<file path="src/rtl/ex_mem_wb_pipe_if.sv">
// ex_mem_wb_pipe_if: data-memory request/response bus between the MEM stage and the data memory.
interface ex_mem_wb_pipe_if;
  logic        req;
  logic        we;
  logic [31:0] addr;
  logic [3:0]  be;
  logic [31:0] wdata;
  logic [31:0] rdata;
  logic        ready;
  modport master(output req, we, addr, be, wdata, input rdata, ready);
  modport slave(input req, we, addr, be, wdata, output rdata, ready);
endinterface

</file>
<file path="src/rtl/ex_mem_wb_pipe.sv">
// ex_mem_wb_pipe: EX/MEM and MEM/WB registers with the data-memory access stage and wait-state stall.
// Optional DMEM_TIMEOUT_EN aborts an access stuck in S_WAIT and adds the o_dmem_fault pulse.
module ex_mem_wb_pipe #(
  parameter int TIMEOUT_CYCLES = 200,
  parameter int TIMEOUT_W      = 8
) (
  input  logic        clk,
  input  logic        rst_n,
  input  logic        i_ex_valid,
  input  logic        i_ex_reg_write,
  input  logic        i_ex_mem_read,
  input  logic        i_ex_mem_write,
  input  logic [2:0]  i_ex_funct3,
  input  logic [4:0]  i_ex_rd,
  input  logic [31:0] i_ex_alu_result,
  input  logic [31:0] i_ex_store_data,
  ex_mem_wb_pipe_if.master dmem,
  output logic        o_mem_stall,
  output logic        o_misalign,
`ifdef DMEM_TIMEOUT_EN
  output logic        o_dmem_fault,
`endif
  output logic        o_ex_mem_reg_write,
  output logic [4:0]  o_ex_mem_rd,
  output logic [31:0] o_ex_mem_alu_result,
  output logic        o_mem_wb_reg_write,
  output logic [4:0]  o_mem_wb_rd,
  output logic [31:0] o_mem_wb_wdata
);
  localparam logic [0:0] S_RUN  = 1'b0;
  localparam logic [0:0] S_WAIT = 1'b1;
  if (2 ** TIMEOUT_W <= TIMEOUT_CYCLES) begin : g_bad_timeout_w
    $error("TIMEOUT_W too narrow for TIMEOUT_CYCLES");
  end
  logic [0:0]  r_state;
  logic        r_rw, r_mr, r_mw;
  logic [2:0]  r_f3;
  logic [4:0]  r_rd;
  logic [31:0] r_alu, r_sd;
  logic        r_wb_rw;
  logic [4:0]  r_wb_rd;
  logic [31:0] r_wb_data;
  logic [1:0]  w_a, w_size;
  logic        w_mis, w_access, w_req, w_to, w_done, w_sx;
  logic [3:0]  w_be;
  logic [7:0]  w_byte;
  logic [15:0] w_half;
  logic [31:0] w_ld, w_wb;
  assign w_a      = r_alu[1:0];
  assign w_size   = r_f3[1:0];
  assign w_access = r_mr | r_mw;
  assign w_mis    = w_access & ((w_size == 2'b01 & w_a[0]) | (w_size == 2'b10 & w_a != 2'b00));
  assign w_req    = w_access & ~w_mis;
  assign w_done   = w_req & (dmem.ready | w_to);
`ifdef DMEM_TIMEOUT_EN
  logic [TIMEOUT_W-1:0] r_cnt;
  assign w_to         = r_state == S_WAIT && r_cnt == TIMEOUT_W'(TIMEOUT_CYCLES) && !dmem.ready;
  assign o_dmem_fault = w_to;
  always_ff @(posedge clk or negedge rst_n)
    if (!rst_n) r_cnt <= '0;
    else        r_cnt <= r_state == S_WAIT ? r_cnt + 1'b1 : '0;
`else
  assign w_to = 1'b0;
`endif
  assign w_be   = w_size == 2'b00 ? 4'b0001 << w_a : w_size == 2'b01 ? (w_a[1] ? 4'b1100 : 4'b0011) : 4'b1111;
  assign w_byte = dmem.rdata[{w_a, 3'b000} +: 8];
  assign w_half = w_a[1] ? dmem.rdata[31:16] : dmem.rdata[15:0];
  assign w_sx   = ~r_f3[2];
  assign w_ld   = w_size == 2'b00 ? {{24{w_sx & w_byte[7]}}, w_byte} :
                  w_size == 2'b01 ? {{16{w_sx & w_half[15]}}, w_half} : dmem.rdata;
  // misaligned and timed-out loads write zero rather than stale bus data
  assign w_wb   = r_mr ? ((w_mis | w_to) ? 32'h0 : w_ld) : r_alu;
  assign dmem.req   = w_req;
  assign dmem.we    = w_req & r_mw;
  assign dmem.addr  = {r_alu[31:2], 2'b00};
  assign dmem.be    = w_req ? w_be : 4'b0000;
  assign dmem.wdata = w_size == 2'b00 ? {4{r_sd[7:0]}} : w_size == 2'b01 ? {2{r_sd[15:0]}} : r_sd;
  assign o_mem_stall         = w_req & ~w_done;
  assign o_misalign          = w_mis;
  assign o_ex_mem_reg_write  = r_rw;
  assign o_ex_mem_rd         = r_rd;
  assign o_ex_mem_alu_result = r_alu;
  assign o_mem_wb_reg_write  = r_wb_rw;
  assign o_mem_wb_rd         = r_wb_rd;
  assign o_mem_wb_wdata      = r_wb_data;
  always_ff @(posedge clk or negedge rst_n)
    if (!rst_n) begin
      r_state   <= S_RUN;
      r_rw      <= 1'b0;
      r_mr      <= 1'b0;
      r_mw      <= 1'b0;
      r_f3      <= '0;
      r_rd      <= '0;
      r_alu     <= '0;
      r_sd      <= '0;
      r_wb_rw   <= 1'b0;
      r_wb_rd   <= '0;
      r_wb_data <= '0;
    end else begin
      r_state <= r_state == S_RUN ? (w_req && !dmem.ready ? S_WAIT : S_RUN) : (w_done || !w_req ? S_RUN : S_WAIT);
      if (!o_mem_stall) begin
        r_rw      <= i_ex_valid & i_ex_reg_write;
        r_mr      <= i_ex_valid & i_ex_mem_read;
        r_mw      <= i_ex_valid & i_ex_mem_write;
        r_f3      <= i_ex_funct3;
        r_rd      <= i_ex_rd;
        r_alu     <= i_ex_alu_result;
        r_sd      <= i_ex_store_data;
        r_wb_rw   <= r_rw;
        r_wb_rd   <= r_rd;
        r_wb_data <= w_wb;
      end
    end
endmodule

</file>
<file path="src/flat_wrapper.sv">
// flat-port wrapper written by rule: the top's interface ports become plain ports
module ex_mem_wb_pipe_flat 
#(
  parameter int TIMEOUT_CYCLES = 200,
  parameter int TIMEOUT_W      = 8
)
  (clk, rst_n, i_ex_valid, i_ex_reg_write, i_ex_mem_read, i_ex_mem_write, i_ex_funct3, i_ex_rd, i_ex_alu_result, i_ex_store_data, o_mem_stall, o_misalign, o_ex_mem_reg_write, o_ex_mem_rd, o_ex_mem_alu_result, o_mem_wb_reg_write, o_mem_wb_rd, o_mem_wb_wdata, dmem_req, dmem_we, dmem_addr, dmem_be, dmem_wdata, dmem_rdata, dmem_ready);
  ex_mem_wb_pipe_if dmem_i ();
  input  logic clk;
  input  logic rst_n;
  input  logic i_ex_valid;
  input  logic i_ex_reg_write;
  input  logic i_ex_mem_read;
  input  logic i_ex_mem_write;
  input  logic [2:0] i_ex_funct3;
  input  logic [4:0] i_ex_rd;
  input  logic [31:0] i_ex_alu_result;
  input  logic [31:0] i_ex_store_data;
  output logic o_mem_stall;
  output logic o_misalign;
  output logic o_ex_mem_reg_write;
  output logic [4:0] o_ex_mem_rd;
  output logic [31:0] o_ex_mem_alu_result;
  output logic o_mem_wb_reg_write;
  output logic [4:0] o_mem_wb_rd;
  output logic [31:0] o_mem_wb_wdata;
  output wire logic [$bits(dmem_i.req)-1:0] dmem_req;
  output wire logic [$bits(dmem_i.we)-1:0] dmem_we;
  output wire logic [$bits(dmem_i.addr)-1:0] dmem_addr;
  output wire logic [$bits(dmem_i.be)-1:0] dmem_be;
  output wire logic [$bits(dmem_i.wdata)-1:0] dmem_wdata;
  input wire logic [$bits(dmem_i.rdata)-1:0] dmem_rdata;
  input wire logic [$bits(dmem_i.ready)-1:0] dmem_ready;
  assign dmem_req = dmem_i.req;
  assign dmem_we = dmem_i.we;
  assign dmem_addr = dmem_i.addr;
  assign dmem_be = dmem_i.be;
  assign dmem_wdata = dmem_i.wdata;
  assign dmem_i.rdata = dmem_rdata;
  assign dmem_i.ready = dmem_ready;
  ex_mem_wb_pipe #(.TIMEOUT_CYCLES(TIMEOUT_CYCLES), .TIMEOUT_W(TIMEOUT_W)) u_core (.clk(clk), .rst_n(rst_n), .i_ex_valid(i_ex_valid), .i_ex_reg_write(i_ex_reg_write), .i_ex_mem_read(i_ex_mem_read), .i_ex_mem_write(i_ex_mem_write), .i_ex_funct3(i_ex_funct3), .i_ex_rd(i_ex_rd), .i_ex_alu_result(i_ex_alu_result), .i_ex_store_data(i_ex_store_data), .dmem(dmem_i), .o_mem_stall(o_mem_stall), .o_misalign(o_misalign), .o_ex_mem_reg_write(o_ex_mem_reg_write), .o_ex_mem_rd(o_ex_mem_rd), .o_ex_mem_alu_result(o_ex_mem_alu_result), .o_mem_wb_reg_write(o_mem_wb_reg_write), .o_mem_wb_rd(o_mem_wb_rd), .o_mem_wb_wdata(o_mem_wb_wdata));
endmodule
</file>
<file path="config.mk">
export PLATFORM = ihp-sg13g2
export DESIGN_NAME = ex_mem_wb_pipe_flat
export DESIGN_NICKNAME = d
export VERILOG_FILES = /design/src/rtl/ex_mem_wb_pipe_if.sv /design/src/rtl/ex_mem_wb_pipe.sv /design/src/flat_wrapper.sv
export SDC_FILE = /design/constraint.sdc
export NUM_CORES = 1
export LEC_CHECK = 0
export BUFFER_PORTS_ARGS = -buffer_cell sg13g2_buf_2
export CELL_PAD_IN_SITES_DETAIL_PLACEMENT = 2
export CELL_PAD_IN_SITES_GLOBAL_PLACEMENT = 2
export CORE_UTILIZATION = 32
export CTS_CLUSTER_SIZE = 6
export DETAILED_ROUTE_END_ITERATION = 12
export PLACE_DENSITY_LB_ADDON = 0.1
export SLEW_MARGIN = 20
export SYNTH_ARGS = -nofsm -noshare
export SYNTH_HDL_FRONTEND = slang
export SYNTH_SLANG_ARGS = --single-unit
</file>
<file path="constraint.sdc">
create_clock -name clk -period 1.2 [get_ports clk]
set_input_delay 0.06 -clock clk [delete_from_list [all_inputs] [get_ports clk]]
set_output_delay 0.06 -clock clk [all_outputs]
set_load 0.05 [all_outputs]
</file>
# After elaboration in Yosys (flattened, before gate mapping)
# Cells that the tools add are included.
[word_totals] regBits=113 in_bits=111 output_inout_bits=148
[classes] eq_ne=2 reduce_logical=2 bitwise_logic=17 muxes=11 shift=2
[op_table] op="32-bit two-way mux" n=6
[op_table] op="32-bit by 6-bit variable part select with 8-bit output" n=1
[op_table] op="16-bit two-way mux" n=1
[op_table] op="4-bit two-way mux" n=4
[op_table] op="1-bit AND" n=12
[op_table] op="1-bit by 2-bit << shifter with 4-bit output (first input constant)" n=1
[op_table] op="1-bit NOT" n=3
[op_table] op="2-bit by 1-bit == test with 1-bit output (second input constant)" n=1
[op_table] op="2-bit == test (second input constant)" n=1
[op_table] op="2-bit zero test" n=1
[op_table] op="1-bit bitwise OR" n=2
[op_table] op="2-bit nonzero test" n=1

# Logic depth before layout (Yosys ltp)
# Gate-level depths: netlist (run 1).
[depth] ltp_word=9 depth_mapped=8 ltp_nobuf=6

# Worst setup path after synthesis (run 1)
# OpenSTA, ideal clock, no wires.
[synth_path] kind="register to output" from="reg u_core.r_alu[0], in the netlist u_core.o_ex_mem_alu_result[0]" to="out dmem_be[0]" t_required_ns=1.140 slack_ns=-0.323 arrival_ns=1.463 stages_incl_launch_ff=7 path_cell_list="dfrbpq_1 -> buf_8 -> nor2b_1 -> a22oi_1 -> and2_1 -> or2_1 -> and2_1"
[synth_via] elab_chain_len=7 elab_cells_between_ends=10
[synth_rtl] item="from (decl)" line_no="ex_mem_wb_pipe.sv:39" source="logic [31:0] r_alu, r_sd;"
[synth_rtl] item="from (signal assigned)" line_no="ex_mem_wb_pipe.sv:107" source="r_alu <= i_ex_alu_result;"
[synth_rtl] item="2-bit nonzero test" line_no="ex_mem_wb_pipe.sv:52" source="assign w_mis = w_access & ((w_size == 2'b01 & w_a[0]) | (w_size == 2'b10 & w_a != 2'b00));"
[synth_rtl] item="1-bit AND" line_no="ex_mem_wb_pipe.sv:52"
[synth_rtl] item="1-bit bitwise OR *" line_no="ex_mem_wb_pipe.sv:52"
[synth_rtl] item="1-bit AND *" line_no="ex_mem_wb_pipe.sv:52"
[synth_rtl] item="1-bit NOT *" line_no="ex_mem_wb_pipe.sv:53" source="assign w_req = w_access & ~w_mis;"
[synth_rtl] item="1-bit AND *" line_no="ex_mem_wb_pipe.sv:53"
[synth_rtl] item="via dmem_req" line_no="flat_wrapper.sv:27" source="output wire logic [$bits(dmem_i.req)-1:0] dmem_req;"
[synth_rtl] item="4-bit two-way mux *" line_no="ex_mem_wb_pipe.sv:76" source="assign dmem.be = w_req ? w_be : 4'b0000;"
[synth_rtl] item="to (decl)" line_no="flat_wrapper.sv:30" source="output wire logic [$bits(dmem_i.be)-1:0] dmem_be;"
# The timed path passes the listed nets; every way through them passes the cells marked *.

# Worst setup path in the final report (run 1)
[layout_path] from="reg u_core.r_f3[1]" to="reg u_core.r_wb_data[24], in the netlist u_core.o_mem_wb_wdata[24]"
[layout_via] elab_chain_len=9 elab_cells_between_ends=16
[layout_rtl] item="from (decl)" line_no="ex_mem_wb_pipe.sv:37" source="logic [2:0] r_f3;"
[layout_rtl] item="from (signal assigned)" line_no="ex_mem_wb_pipe.sv:105" source="r_f3 <= i_ex_funct3;"
[layout_rtl] item="2-bit by 1-bit == test with 1-bit output or 2-bit == test (tied branches)" line_no="ex_mem_wb_pipe.sv:52, ex_mem_wb_pipe.sv:70"
[layout_rtl] item="1-bit AND" line_no="ex_mem_wb_pipe.sv:52"
[layout_rtl] item="1-bit bitwise OR" line_no="ex_mem_wb_pipe.sv:52"
[layout_rtl] item="1-bit AND" line_no="ex_mem_wb_pipe.sv:52"
[layout_rtl] item="1-bit NOT" line_no="ex_mem_wb_pipe.sv:53"
[layout_rtl] item="1-bit AND" line_no="ex_mem_wb_pipe.sv:53"
[layout_rtl] item="1-bit AND" line_no="ex_mem_wb_pipe.sv:54" source="assign w_done = w_req & (dmem.ready | w_to);"
[layout_rtl] item="1-bit NOT" line_no="ex_mem_wb_pipe.sv:78" source="assign o_mem_stall = w_req & ~w_done;"
[layout_rtl] item="1-bit AND" line_no="ex_mem_wb_pipe.sv:78"
[layout_rtl] item="to (signal assigned)" line_no="ex_mem_wb_pipe.sv:111" source="r_wb_data <= w_wb;"
[layout_rtl] item="to (decl)" line_no="ex_mem_wb_pipe.sv:42" source="logic [31:0] r_wb_data;"
# Parallel ways exist; a longest one is shown, timed or not.
# A chain may end at the register's enable or synchronous reset.

==> results of run 1 <==
-- worst min path at each step --
stage	end	depth (start not counted)	slack, ps
2_1_floorplan	u_core.o_ex_mem_alu_result[10]	0	160
4_1_cts	u_core.o_mem_wb_wdata[11]	5	10
5_1_grt	u_core.o_mem_wb_wdata[25]	3	20
3_5_place_dp	u_core.o_ex_mem_alu_result[0]	3	230
3_3_place_gp	u_core.o_ex_mem_alu_result[0]	3	230
6_report	u_core.o_mem_wb_wdata[25]	3	20
-- cell families after synthesis --
logic type      after synthesis
compound gates              167
flops                       113
buf+inv                     112
mux                         100
simple gates                 93
other cells                   1
-- synthesized netlist by cell type, types with 2 or more instances --
cell type,count,area [sq um]
dfrbpq_1,113,5540
mux2_1,100,1810
o21ai_1,67,608
buf_1,55,399
a22oi_1,41,445
a21oi_1,28,254
inv_1,27,147
a221oi_1,26,377
nor2_1,24,174
nand2_1,20,145
nor2b_1,15,136
buf_4,13,189
buf_2,12,109
nand3_1,12,109
and2_1,11,99.8
buf_8,4,94.3
a21oi_2,3,43.5
or2_1,3,27.2
a21o_1,2,25.4
nand2_2,2,21.8
nand3b_1,2,25.4
-- power by group through the flow --
| stage | logic [uW] | registers (uW) | clock network (uW) |
|---|---|---|---|
| 2_1_floorplan | 2180 | 7100 | 0 |
| 3_3_place_gp | 4390 | 6350 | 0 |
| 3_5_place_dp | 4480 | 6380 | 0 |
| 4_1_cts | 5530 | 6360 | 5640 |
| 5_1_grt | 6340 | 6460 | 5930 |
| 6_report | 6090 | 6390 | 5670 |
-- layout make-up --
cell class	count	area, sq um
Fill cell	1873	14000
Timing Repair Buffer	543	7490
Sequential cell	113	5540
Multi-Input combinational cell	360	4520
Clock buffer	49	1500
Inverter	28	160
Clock inverter	15	81.6
Tie cell	2	14.5
-- layer usage --
metal | GRT usage (%) | vias to the layer above
Metal5 | 0 | -
Metal2 | 30.0 | 3358
Metal4 | 0.294 | 0
Metal1 | - | 3195
Metal3 | 16.4 | 186
-- flip-flops by register name, indices dropped and copies added (netlist names) --
register and cells:
u_core.o_ex_mem_rd 5, u_core.o_mem_wb_reg_write 1, u_core.o_mem_wb_wdata 32, u_core.r_f3 3, u_core.r_sd 32, u_core.r_mr 1, u_core.o_ex_mem_reg_write 1, u_core.r_mw 1
u_core.o_ex_mem_alu_result 32, u_core.o_mem_wb_rd 5
-- placed cells by master (no fill, tap or decap), types with 26 or more instances in the layout --
cell / instances
dlygate4sd3_1: 104
mux2_1: 99
dfrbpq_1: 109
a22oi_1: 41
a221oi_1: 26
buf_2: 267
o21ai_1: 67
buf_16: 51
buf_8: 70
buf_1: 75
inv_1: 41
-- through the flow --
stage                     cells  total power, uW  hold slack, ps
final                      1110            18100            20.2
after detailed placement    871            10900             229
after floorplan             587             9280             156
after global placement      871            10700             228
after global routing       1110            18700            16.6
after CTS                  1085            17500            12.6
-- repair_timing --
item                                    CTS  global route
setup buffers                            50            32
pin swaps                                48            35
resized for setup                       161            78
hold buffers                            104             0
endpoints found under the setup margin   97           144
endpoints found under the hold margin   103             0
-- worst reg2reg max path, stage delays in order, from the launching register on --
cell	delay (ps)
dfrbpq_2	220
buf_8	100
buf_16	70
nor2_2	70
buf_1	80
buf_2	80
nand3_1	120
a21oi_2	160
buf_2	130
buf_8	80
a21oi_2	30
a221oi_1	180
==> out/metrics.yaml, run 1 <==
path_cells: "buf_8 > buf_16 > nor2_2 > buf_1 > buf_2 > nand3_1 > a21oi_2 > buf_2 > buf_8 > a21oi_2 > a221oi_1"
outcome: "finished with violations"
synthSimpleGateAreaFrac_pct: 7.21
clock_latency_ps: 380
finClkSkew_ps: 11.6
p_sw_share_pct: 30.4
synth_cells: 586
fin_nets: 1208
final_area_sq_mm: 0.0193
top_layer: "Metal4"
avgSynthCellArea_sq_um: 18.5
routedWlPerCell_um: 40.3
grt_pass1_vias: 7107
initial_core_util_pct: 32.6
via_per_inst: 6.07
port_buffers: 256
path_class: "reg -> reg"
r2r_cells: 11
layout_min_cycle_time_ps: 1480
final_util_pct: 58.1
synth_compound_area_share_pct: 16.2
fin_crit_sh_pct: 123
ios: 259
cap_viol_max_count: 0
cts_buffer_depth: 3
timing.final.ws_setup_ps: -276
endpoint_kind: "register"
slew_violations: 0
internal_power_uw: 12600
violations: "max-fanout violations, negative setup slack"
reg2reg_to: "u_core.o_mem_wb_wdata[24]"
critPathArrivalTime_ps: 1690
ir_drop_mv: 19.2
routed_wl_um: 44800
grt_overflow: 0
num_vias: 6739
place_area_sq_mm: 0.0135
synth-seq-cells: 113
startpoint: "u_core.r_f3[1]"
synth_comb_area_leader: "multiplexers"
grt_first_pass_wirelength_um: 60200
hpwl_um: 28300
drive_gt1_share_pct: 42.0
ys_types: 27
syn_to_final_growth_pct: 78.1
cts_tree: "built"
final-hold-violation-count: 0
synthMuxAreaShare_pct: 16.7
antenna_found_initial: 0
core-area_sq_mm: 0.0333
pre_cts_slack_ps: -105
tap_cells: 0
switching_power_uw: 5520
metal2Wirelength_um: 25700
cp_top_family: "buffers and inverters"
p_comb_share_pct: 33.6
rsz0062_at_grt: "true"
r2r_slack_ps: -280
htreeDepth: 5
metal4_length_um: 1380
max_slew.worst_pin.slew_ps: 298
cts_made_buffers: 49
setup_viol: 144
timing.rr.start: "u_core.r_f3[1]"
yosysWarningCount: 1
max_freq_ghz: 0.677
cp_num_cells: 11
min_from: "dmem_rdata[25]"
first_iter_violations: 356
routed-wl-metal3_um: 17700
power.density_mw_per_mm2: 939
n_antenna_cell: 0
cts_root_buf: "buf_8"
p_clk_share_pct: 31.2
rows: 48
slew_headroom_pct: 88.1
die_h_um: 219
routabilityCongestion: 0.570
slowest_delay_ps: 220
drv_fanout: 1
grt_max_degree: 17
synth-xor-area-share_pct: 0
cp-start-kind: "register"
clk_pin_slew_ps: 30
cts_sinks: 113
seq_area_frac_synth_pct: 51.1
syn_area_sq_mm: 0.0108
die_area_sq_mm: 0.0480
grt_usage_pct: 11.3
tns_ps: -21030
crit_slowest_cell: "dfrbpq_2"
synthFlopType: "dfrbpq_1"
hp-class: "in -> reg"
leakage_uw: 1.08
seq_power_share_pct: 35.2
antenna_left: 0
drc: 0
cp-endpoint: "u_core.o_mem_wb_wdata[24]"
path_buf_inv: 6
die_w_um: 219
critPathRequiredTime_ps: 1410
first_pass_iters: 4
critical_path_peak_fanout: 4
Note: power is estimated with default switching activity, not from simulation.
==> run 2: changes to the inputs <==
--- a/config.mk
+++ b/config.mk
@@ -8,10 +8,11 @@
 export BUFFER_PORTS_ARGS = -buffer_cell sg13g2_buf_2
 export CELL_PAD_IN_SITES_DETAIL_PLACEMENT = 2
 export CELL_PAD_IN_SITES_GLOBAL_PLACEMENT = 2
-export CORE_UTILIZATION = 32
+export CORE_UTILIZATION = 35
 export CTS_CLUSTER_SIZE = 6
 export DETAILED_ROUTE_END_ITERATION = 12
 export PLACE_DENSITY_LB_ADDON = 0.1
+export SKIP_LAST_GASP = 1
 export SLEW_MARGIN = 20
 export SYNTH_ARGS = -nofsm -noshare
 export SYNTH_HDL_FRONTEND = slang
==> constraint.sdc (replaced) <==
create_clock -name clk -period 1.8 [get_ports clk]
set_input_delay 0.09 -clock clk [delete_from_list [all_inputs] [get_ports clk]]
set_output_delay 0.09 -clock clk [all_outputs]
set_load 0.05 [all_outputs]
==> run 2 against run 1 <==
Against the previous run:
- the run ends with max-fanout violations unresolved
- largest power group unchanged
- sequential share of layout area grew 5.4 points
- global-route usage shrank 0.35 points
- register-to-register slack better by 370 ps
- highest routed layer unchanged
- combinational power shrank 51%
- critical path type unchanged
- via count shrank 10%
- final area decreased by 16%
- core utilization decreased by 4.9 points
- hold slack lost 11 ps
- critical path depth down 3
- non-clock buffer count shrank 105
- first-iteration DRC count down 9.0%
==> out/metrics.yaml, run 2 (synthesis results as in run 1) <==
endpoint_kind: "register"
slowest_delay_ps: 410  # +190 ps
syn_to_final_growth_pct: 49.6
slew_violations: 0  # unchanged
startpoint: "u_core.o_ex_mem_alu_result[0]"
cts_buffer_depth: 3  # unchanged
cp-start-kind: "register"
clk_pin_slew_ps: 30  # about the same
drv_fanout: 1  # unchanged
routabilityCongestion: 0.575  # +0.91%
drc: 0  # unchanged
routed_wl_um: 37300  # -17%
cp_top_family: "buffers and inverters"
drive_gt1_share_pct: 32.6  # -9.3 points
tap_cells: 0  # unchanged
cp_num_cells: 8  # -3
path_cells: "buf_1 > inv_1 > nor2_1 > o21ai_1 > buf_2 > a221oi_1 > dlygate4sd3_1 > o21ai_1"
fin_cells: 1005  # -9.5%
critPathArrivalTime_ps: 1970  # +280 ps
layout_min_cycle_time_ps: 1710  # +231 ps
finClkSkew_ps: 25.0  # +13.4 ps
whs_ps: 9.46  # -10.8 ps
cap_viol_max_count: 0  # unchanged
grt_max_degree: 17  # unchanged
hpwl_um: 27500  # -2.7%
routedWlPerCell_um: 37.1  # -8.0%
path_class: "reg -> reg"
dpl.cell_count: 841  # -3.4%
r2r_cells: 8  # -3
setup_viol: 0  # -100%
r2r_slack_ps: 90  # +370 ps
n_antenna_cell: 0  # unchanged
path_buf_inv: 4  # -2
power.density_mw_per_mm2: 675  # -28%
rsz0062_at_grt: "false"
cp-endpoint: "u_core.o_mem_wb_wdata[4]"
cts_root_buf: "buf_8"
violations: "max-fanout violations"
via_per_inst: 6.03  # -0.75%
rows: 46  # -4.2%
first_iter_violations: 324  # -9.0%
antenna_found_initial: 0  # unchanged
grt_first_pass_wirelength_um: 54400  # -9.7%
die_area_sq_mm: 0.0445  # -7.2%
hp-class: "in -> async"
leakage_uw: 1.03  # -4.5%
cts_tree: "built"
port_buffers: 256  # unchanged
fin_nets: 1103  # -8.7%
grt_overflow: 0  # unchanged
grt_usage_pct: 11.0  # -0.35 points
initial_core_util_pct: 35.5  # +2.9 points
htreeDepth: 5  # unchanged
outcome: "finished with violations"
die_h_um: 211  # -3.7%
final-hold-violation-count: 0  # unchanged
max_freq_ghz: 0.586  # -14%
core-area_sq_mm: 0.0305  # -8.2%
critPathRequiredTime_ps: 2060  # +650 ps
ios: 259  # unchanged
layout_common_cells: "buf_2, dfrbpq_1, mux2_1"
ir_drop_mv: 13.9  # -27%
timing.rr.start: "u_core.o_ex_mem_alu_result[0]"
crit_slowest_cell: "dlygate4sd3_1"
cts_made_buffers: 49  # unchanged
first_pass_iters: 4  # unchanged
num_vias: 6056  # -10%
critical_path_peak_fanout: 8  # +4
antenna_left: 0  # unchanged
grt_pass1_vias: 6669  # -6.2%
fin_crit_sh_pct: 94.8  # -28 points
path_common_cell: "o21ai_1"
slew_headroom_pct: 86.8  # -1.3 points
die_w_um: 211  # -3.7%
clock_latency_ps: 380  # about the same
tns_ps: 0  # +21030 ps
cts_sinks: 113  # unchanged
reg2reg_to: "u_core.o_mem_wb_wdata[4]"
max_slew.worst_pin.slew_ps: 332  # +33.8 ps
mostFrequentLayoutCell: "buf_2"
[run 2: cell types whose count changed in the layout (fill, tap and decap cells not counted), moves of 5 or more]
cell | previous run | this run
buf_8 | 70 | 34
buf_16 | 51 | 16
buf_4 | 25 | 1
a21oi_1 | 8 | 28
a21oi_2 | 23 | 3
dlygate4sd3_1 | 104 | 98
buf_1 | 75 | 70
nand2_1 | 15 | 20
nand2_2 | 7 | 2
nor2_1 | 19 | 24
nor2_2 | 6 | 1
[run 2: power by group]
part           internal (uW)  switching (uW)
registers               3950             278
clock network           2660            1070
logic                   1030            1970
total                   7640            3320
[run 2: layout make-up]
cell class,count,area [sq um]
clock buffer,49,1500
clock inverter,15,81.6
fill,1804,14300
inverter,28,158
multi-input combinational,360,4350
sequential,113,5540
tie,2,14.5
timing repair buffer,438,4580
[run 2: per-layer routing]
metal	routed length [um]	track usage (%)	vias up
Metal2	21000	28.9	2988
Metal4	517	0	0
Metal3	15800	16.3	79
Metal5	0	0	-
Metal1	-	-	2989
[run 2: what timing repair did]
action,CTS,global route
hold buffers,93,5
pin swaps,1,1
setup endpoints to repair,2,16
endpoints found under the hold margin,89,5
resized for setup,1,7
setup buffers,1,1
[run 2: stage by stage]
step | power, uW | setup slack, ps | instance area, sq um | util (%)
global route | 11400 | 19.9 | 16200 | 53.1
global placement | 7010 | 253 | 13000 | 42.6
floorplan | 6160 | 247 | 10900 | -
CTS | 11000 | 0.229 | 16100 | 52.8
finish | 11000 | 92.8 | 16200 | 53.1
detailed placement | 7080 | 166 | 13000 | 42.6
[run 2: how the worst min path moves through the flow]
| stage | from | end | cells past startpoint |
|---|---|---|---|
| floorplan | rst_n | u_core.o_ex_mem_alu_result[0] | 0 |
| global placement | i_ex_alu_result[0] | u_core.o_ex_mem_alu_result[0] | 3 |
| detailed placement | i_ex_funct3[1] | u_core.r_f3[1] | 3 |
| CTS | rst_n | u_core.r_sd[16] | 1 |
| global route | rst_n | u_core.r_sd[16] | 1 |
| finish | rst_n | u_core.r_sd[16] | 1 |
[run 2: worst reg2reg max path, delay by kind of cell, from the launching register on]
family	cells	stage delay [ps]
buf+inv	4	840
compound gates	3	370
flops	1	270
simple gates	1	120
==> run 3: changes to the inputs <==
--- a/config.mk
+++ b/config.mk
@@ -12,6 +12,7 @@
 export CTS_CLUSTER_SIZE = 6
 export DETAILED_ROUTE_END_ITERATION = 12
 export PLACE_DENSITY_LB_ADDON = 0.1
+export REMOVE_ABC_BUFFERS = 1
 export SKIP_LAST_GASP = 1
 export SLEW_MARGIN = 20
 export SYNTH_ARGS = -nofsm -noshare
==> run 3 against run 2 <==
Against the previous run:
- the flow still finishes with violations (max-fanout violations)
- register-to-register slack gained 70 ps
- via count is essentially flat
- clock-buffer cell count is the same
- total power grew 0.14%
- sequential power is essentially flat
- clock skew shrank 10 ps
- final area is essentially flat
- critical path depth shrank 3
- critical path type is now reg -> out
- combinational power is essentially flat
- die area is the same
- flip-flop and latch count is the same
- first-iteration DRC count shrank 13%
==> out/metrics.yaml, run 3 (synthesis results as in run 1) <==
cts_sinks: 113  # unchanged
tns_ps: 0  # unchanged
path_class: "reg -> out"
layout_common_cells: "buf_2, dfrbpq_1, mux2_1"
finClkSkew_ps: 14.8  # -10.2 ps
initial_core_util_pct: 35.5  # unchanged
whs_endpoint: "u_core.o_mem_wb_wdata[29]"
antenna_found_initial: 0  # unchanged
drv_fanout: 1  # unchanged
cts_root_buf: "buf_8"
routed_wl_um: 37900  # +1.6%
htreeDepth: 5  # unchanged
final-hold-violation-count: 0  # unchanged
via_per_inst: 6.00  # -0.36%
hpwl_um: 27100  # -1.3%
cts_made_buffers: 49  # unchanged
finalPower_uw: 11000  # +0.14%
hp-class: "in -> reg"
outcome: "finished with violations"
violations: "max-fanout violations"
antenna_left: 0  # unchanged
cts_tree: "built"
rows: 46  # unchanged
die_w_um: 211  # unchanged
tap_cells: 0  # unchanged
clk_pin_slew_ps: 30  # about the same
syn_to_final_growth_pct: 49.6  # about the same
routedWlPerCell_um: 37.6  # +1.3%
grt_overflow: 0  # unchanged
critical_path_peak_fanout: 8  # unchanged
drc: 0  # unchanged
die_h_um: 211  # unchanged
max_freq_ghz: 0.604  # +3.1%
slowest_delay_ps: 250  # -160 ps
r2r_slack_ps: 160  # +70 ps
grt_usage_pct: 11.3  # +0.35 points
grt_pass1_vias: 6740  # +1.1%
die_area_sq_mm: 0.0445  # unchanged
slew_headroom_pct: 86.4  # -0.39 points
endpoint_kind: "output pin"
n_antenna_cell: 0  # unchanged
ios: 259  # unchanged
critPathArrivalTime_ps: 1570  # -400 ps
fin_crit_sh_pct: 92.0  # -2.8 points
hold_depth: 3
setup_viol: 0  # unchanged
num_vias: 6052  # -0.066%
port_buffers: 256  # unchanged
min_from: "dmem_rdata[29]"
r2r_cells: 7  # -1
path_cells: "buf_1 > buf_1 > buf_1 > mux2_1 > buf_2"
critPathRequiredTime_ps: 1710  # -350 ps
whs_ps: 45.8  # +36.3 ps
leakage_uw: 1.03  # -0.53%
reg2reg_to: "u_core.r_sd[12]"
fin_nets: 1106  # +0.27%
cts_buffer_depth: 3  # unchanged
first_pass_iters: 4  # unchanged
max_slew.worst_pin.slew_ps: 342  # +9.81 ps
crit_slowest_cell: "buf_1"
cap_viol_max_count: 0  # unchanged
timing.rr.start: "u_core.r_mr"
routabilityCongestion: 0.571  # -0.83%
path_common_cell: "buf_1"
slew_violations: 0  # unchanged
cp-start-kind: "register"
mostFrequentLayoutCell: "buf_2"
clock_latency_ps: 380  # about the same
grt_max_degree: 17  # unchanged
grt_first_pass_wirelength_um: 55800  # +2.6%
drive_gt1_share_pct: 31.6  # -0.99 points
power.density_mw_per_mm2: 677  # +0.19%
core-area_sq_mm: 0.0305  # unchanged
first_iter_violations: 281  # -13%
ir_drop_mv: 13.6  # -2.4%
layout_min_cycle_time_ps: 1660  # -51.2 ps
## run 3: repair_timing
action	4_1_cts	5_1_grt
gates resized for setup	1	1
setup buffers	2	3
setup endpoints to repair	2	11
endpoints found under the hold margin	99	0
hold buffers	99	0
pin swaps	2	2
## run 3: power breakdown
part	switching (uW)	internal, uW
Sequential	275	3950
Clock	1090	2660
Combinational	1980	1020
Total	3340	7630
## run 3: worst max-delay path by stage
stage / start / to / slack [ps] / depth (start not counted)
finish: u_core.r_f3[1] / dmem_wdata[21] / 140 / 5
global route: u_core.o_ex_mem_alu_result[0] / dmem_be[0] / -10 / 7
CTS: u_core.o_ex_mem_alu_result[0] / dmem_be[0] / 40 / 7
detailed placement: u_core.r_f3[0] / u_core.o_mem_wb_wdata[2] / 230 / 6
global placement: u_core.r_f3[0] / u_core.o_mem_wb_wdata[3] / 230 / 6
floorplan: u_core.r_f3[1] / u_core.o_mem_wb_wdata[16] / -1120 / 6
## run 3: layout make-up
| cell class | count | area [sq um] |
|---|---|---|
| Fill cell | 1843 | 14300 |
| Sequential cell | 113 | 5540 |
| Timing Repair Buffer | 441 | 4570 |
| Multi-Input combinational cell | 360 | 4350 |
| Clock buffer | 49 | 1500 |
| Inverter | 28 | 158 |
| Clock inverter | 15 | 81.6 |
| Tie cell | 2 | 14.5 |
## run 3: metrics by stage
step | std cells | setup slack (ps) | area [sq um] | util (%)
floorplan | 503 | -1120 | 10100 | -
global placement | 840 | 234 | 13000 | 42.5
detailed placement | 840 | 232 | 13000 | 42.5
CTS | 1005 | 42.7 | 16200 | 53.0
global route | 1008 | -14.8 | 16200 | 53.1
finish | 1008 | 144 | 16200 | 53.1
## run 3: layer usage
layer	vias up	global-route usage [%]	routed length (um)	share of wire, %
Metal5	-	0	51	0.13
Metal4	6	0.238	682	1.8
Metal3	95	17.2	16400	43
Metal2	2954	29.1	20800	55
Metal1	2997	-	-	-
## run 3: critical path: cells and delay by family (launching register included)
kind,cells,cell delay [ps]
buffers and inverters,4,760
flip-flops,1,220
multiplexers,1,220
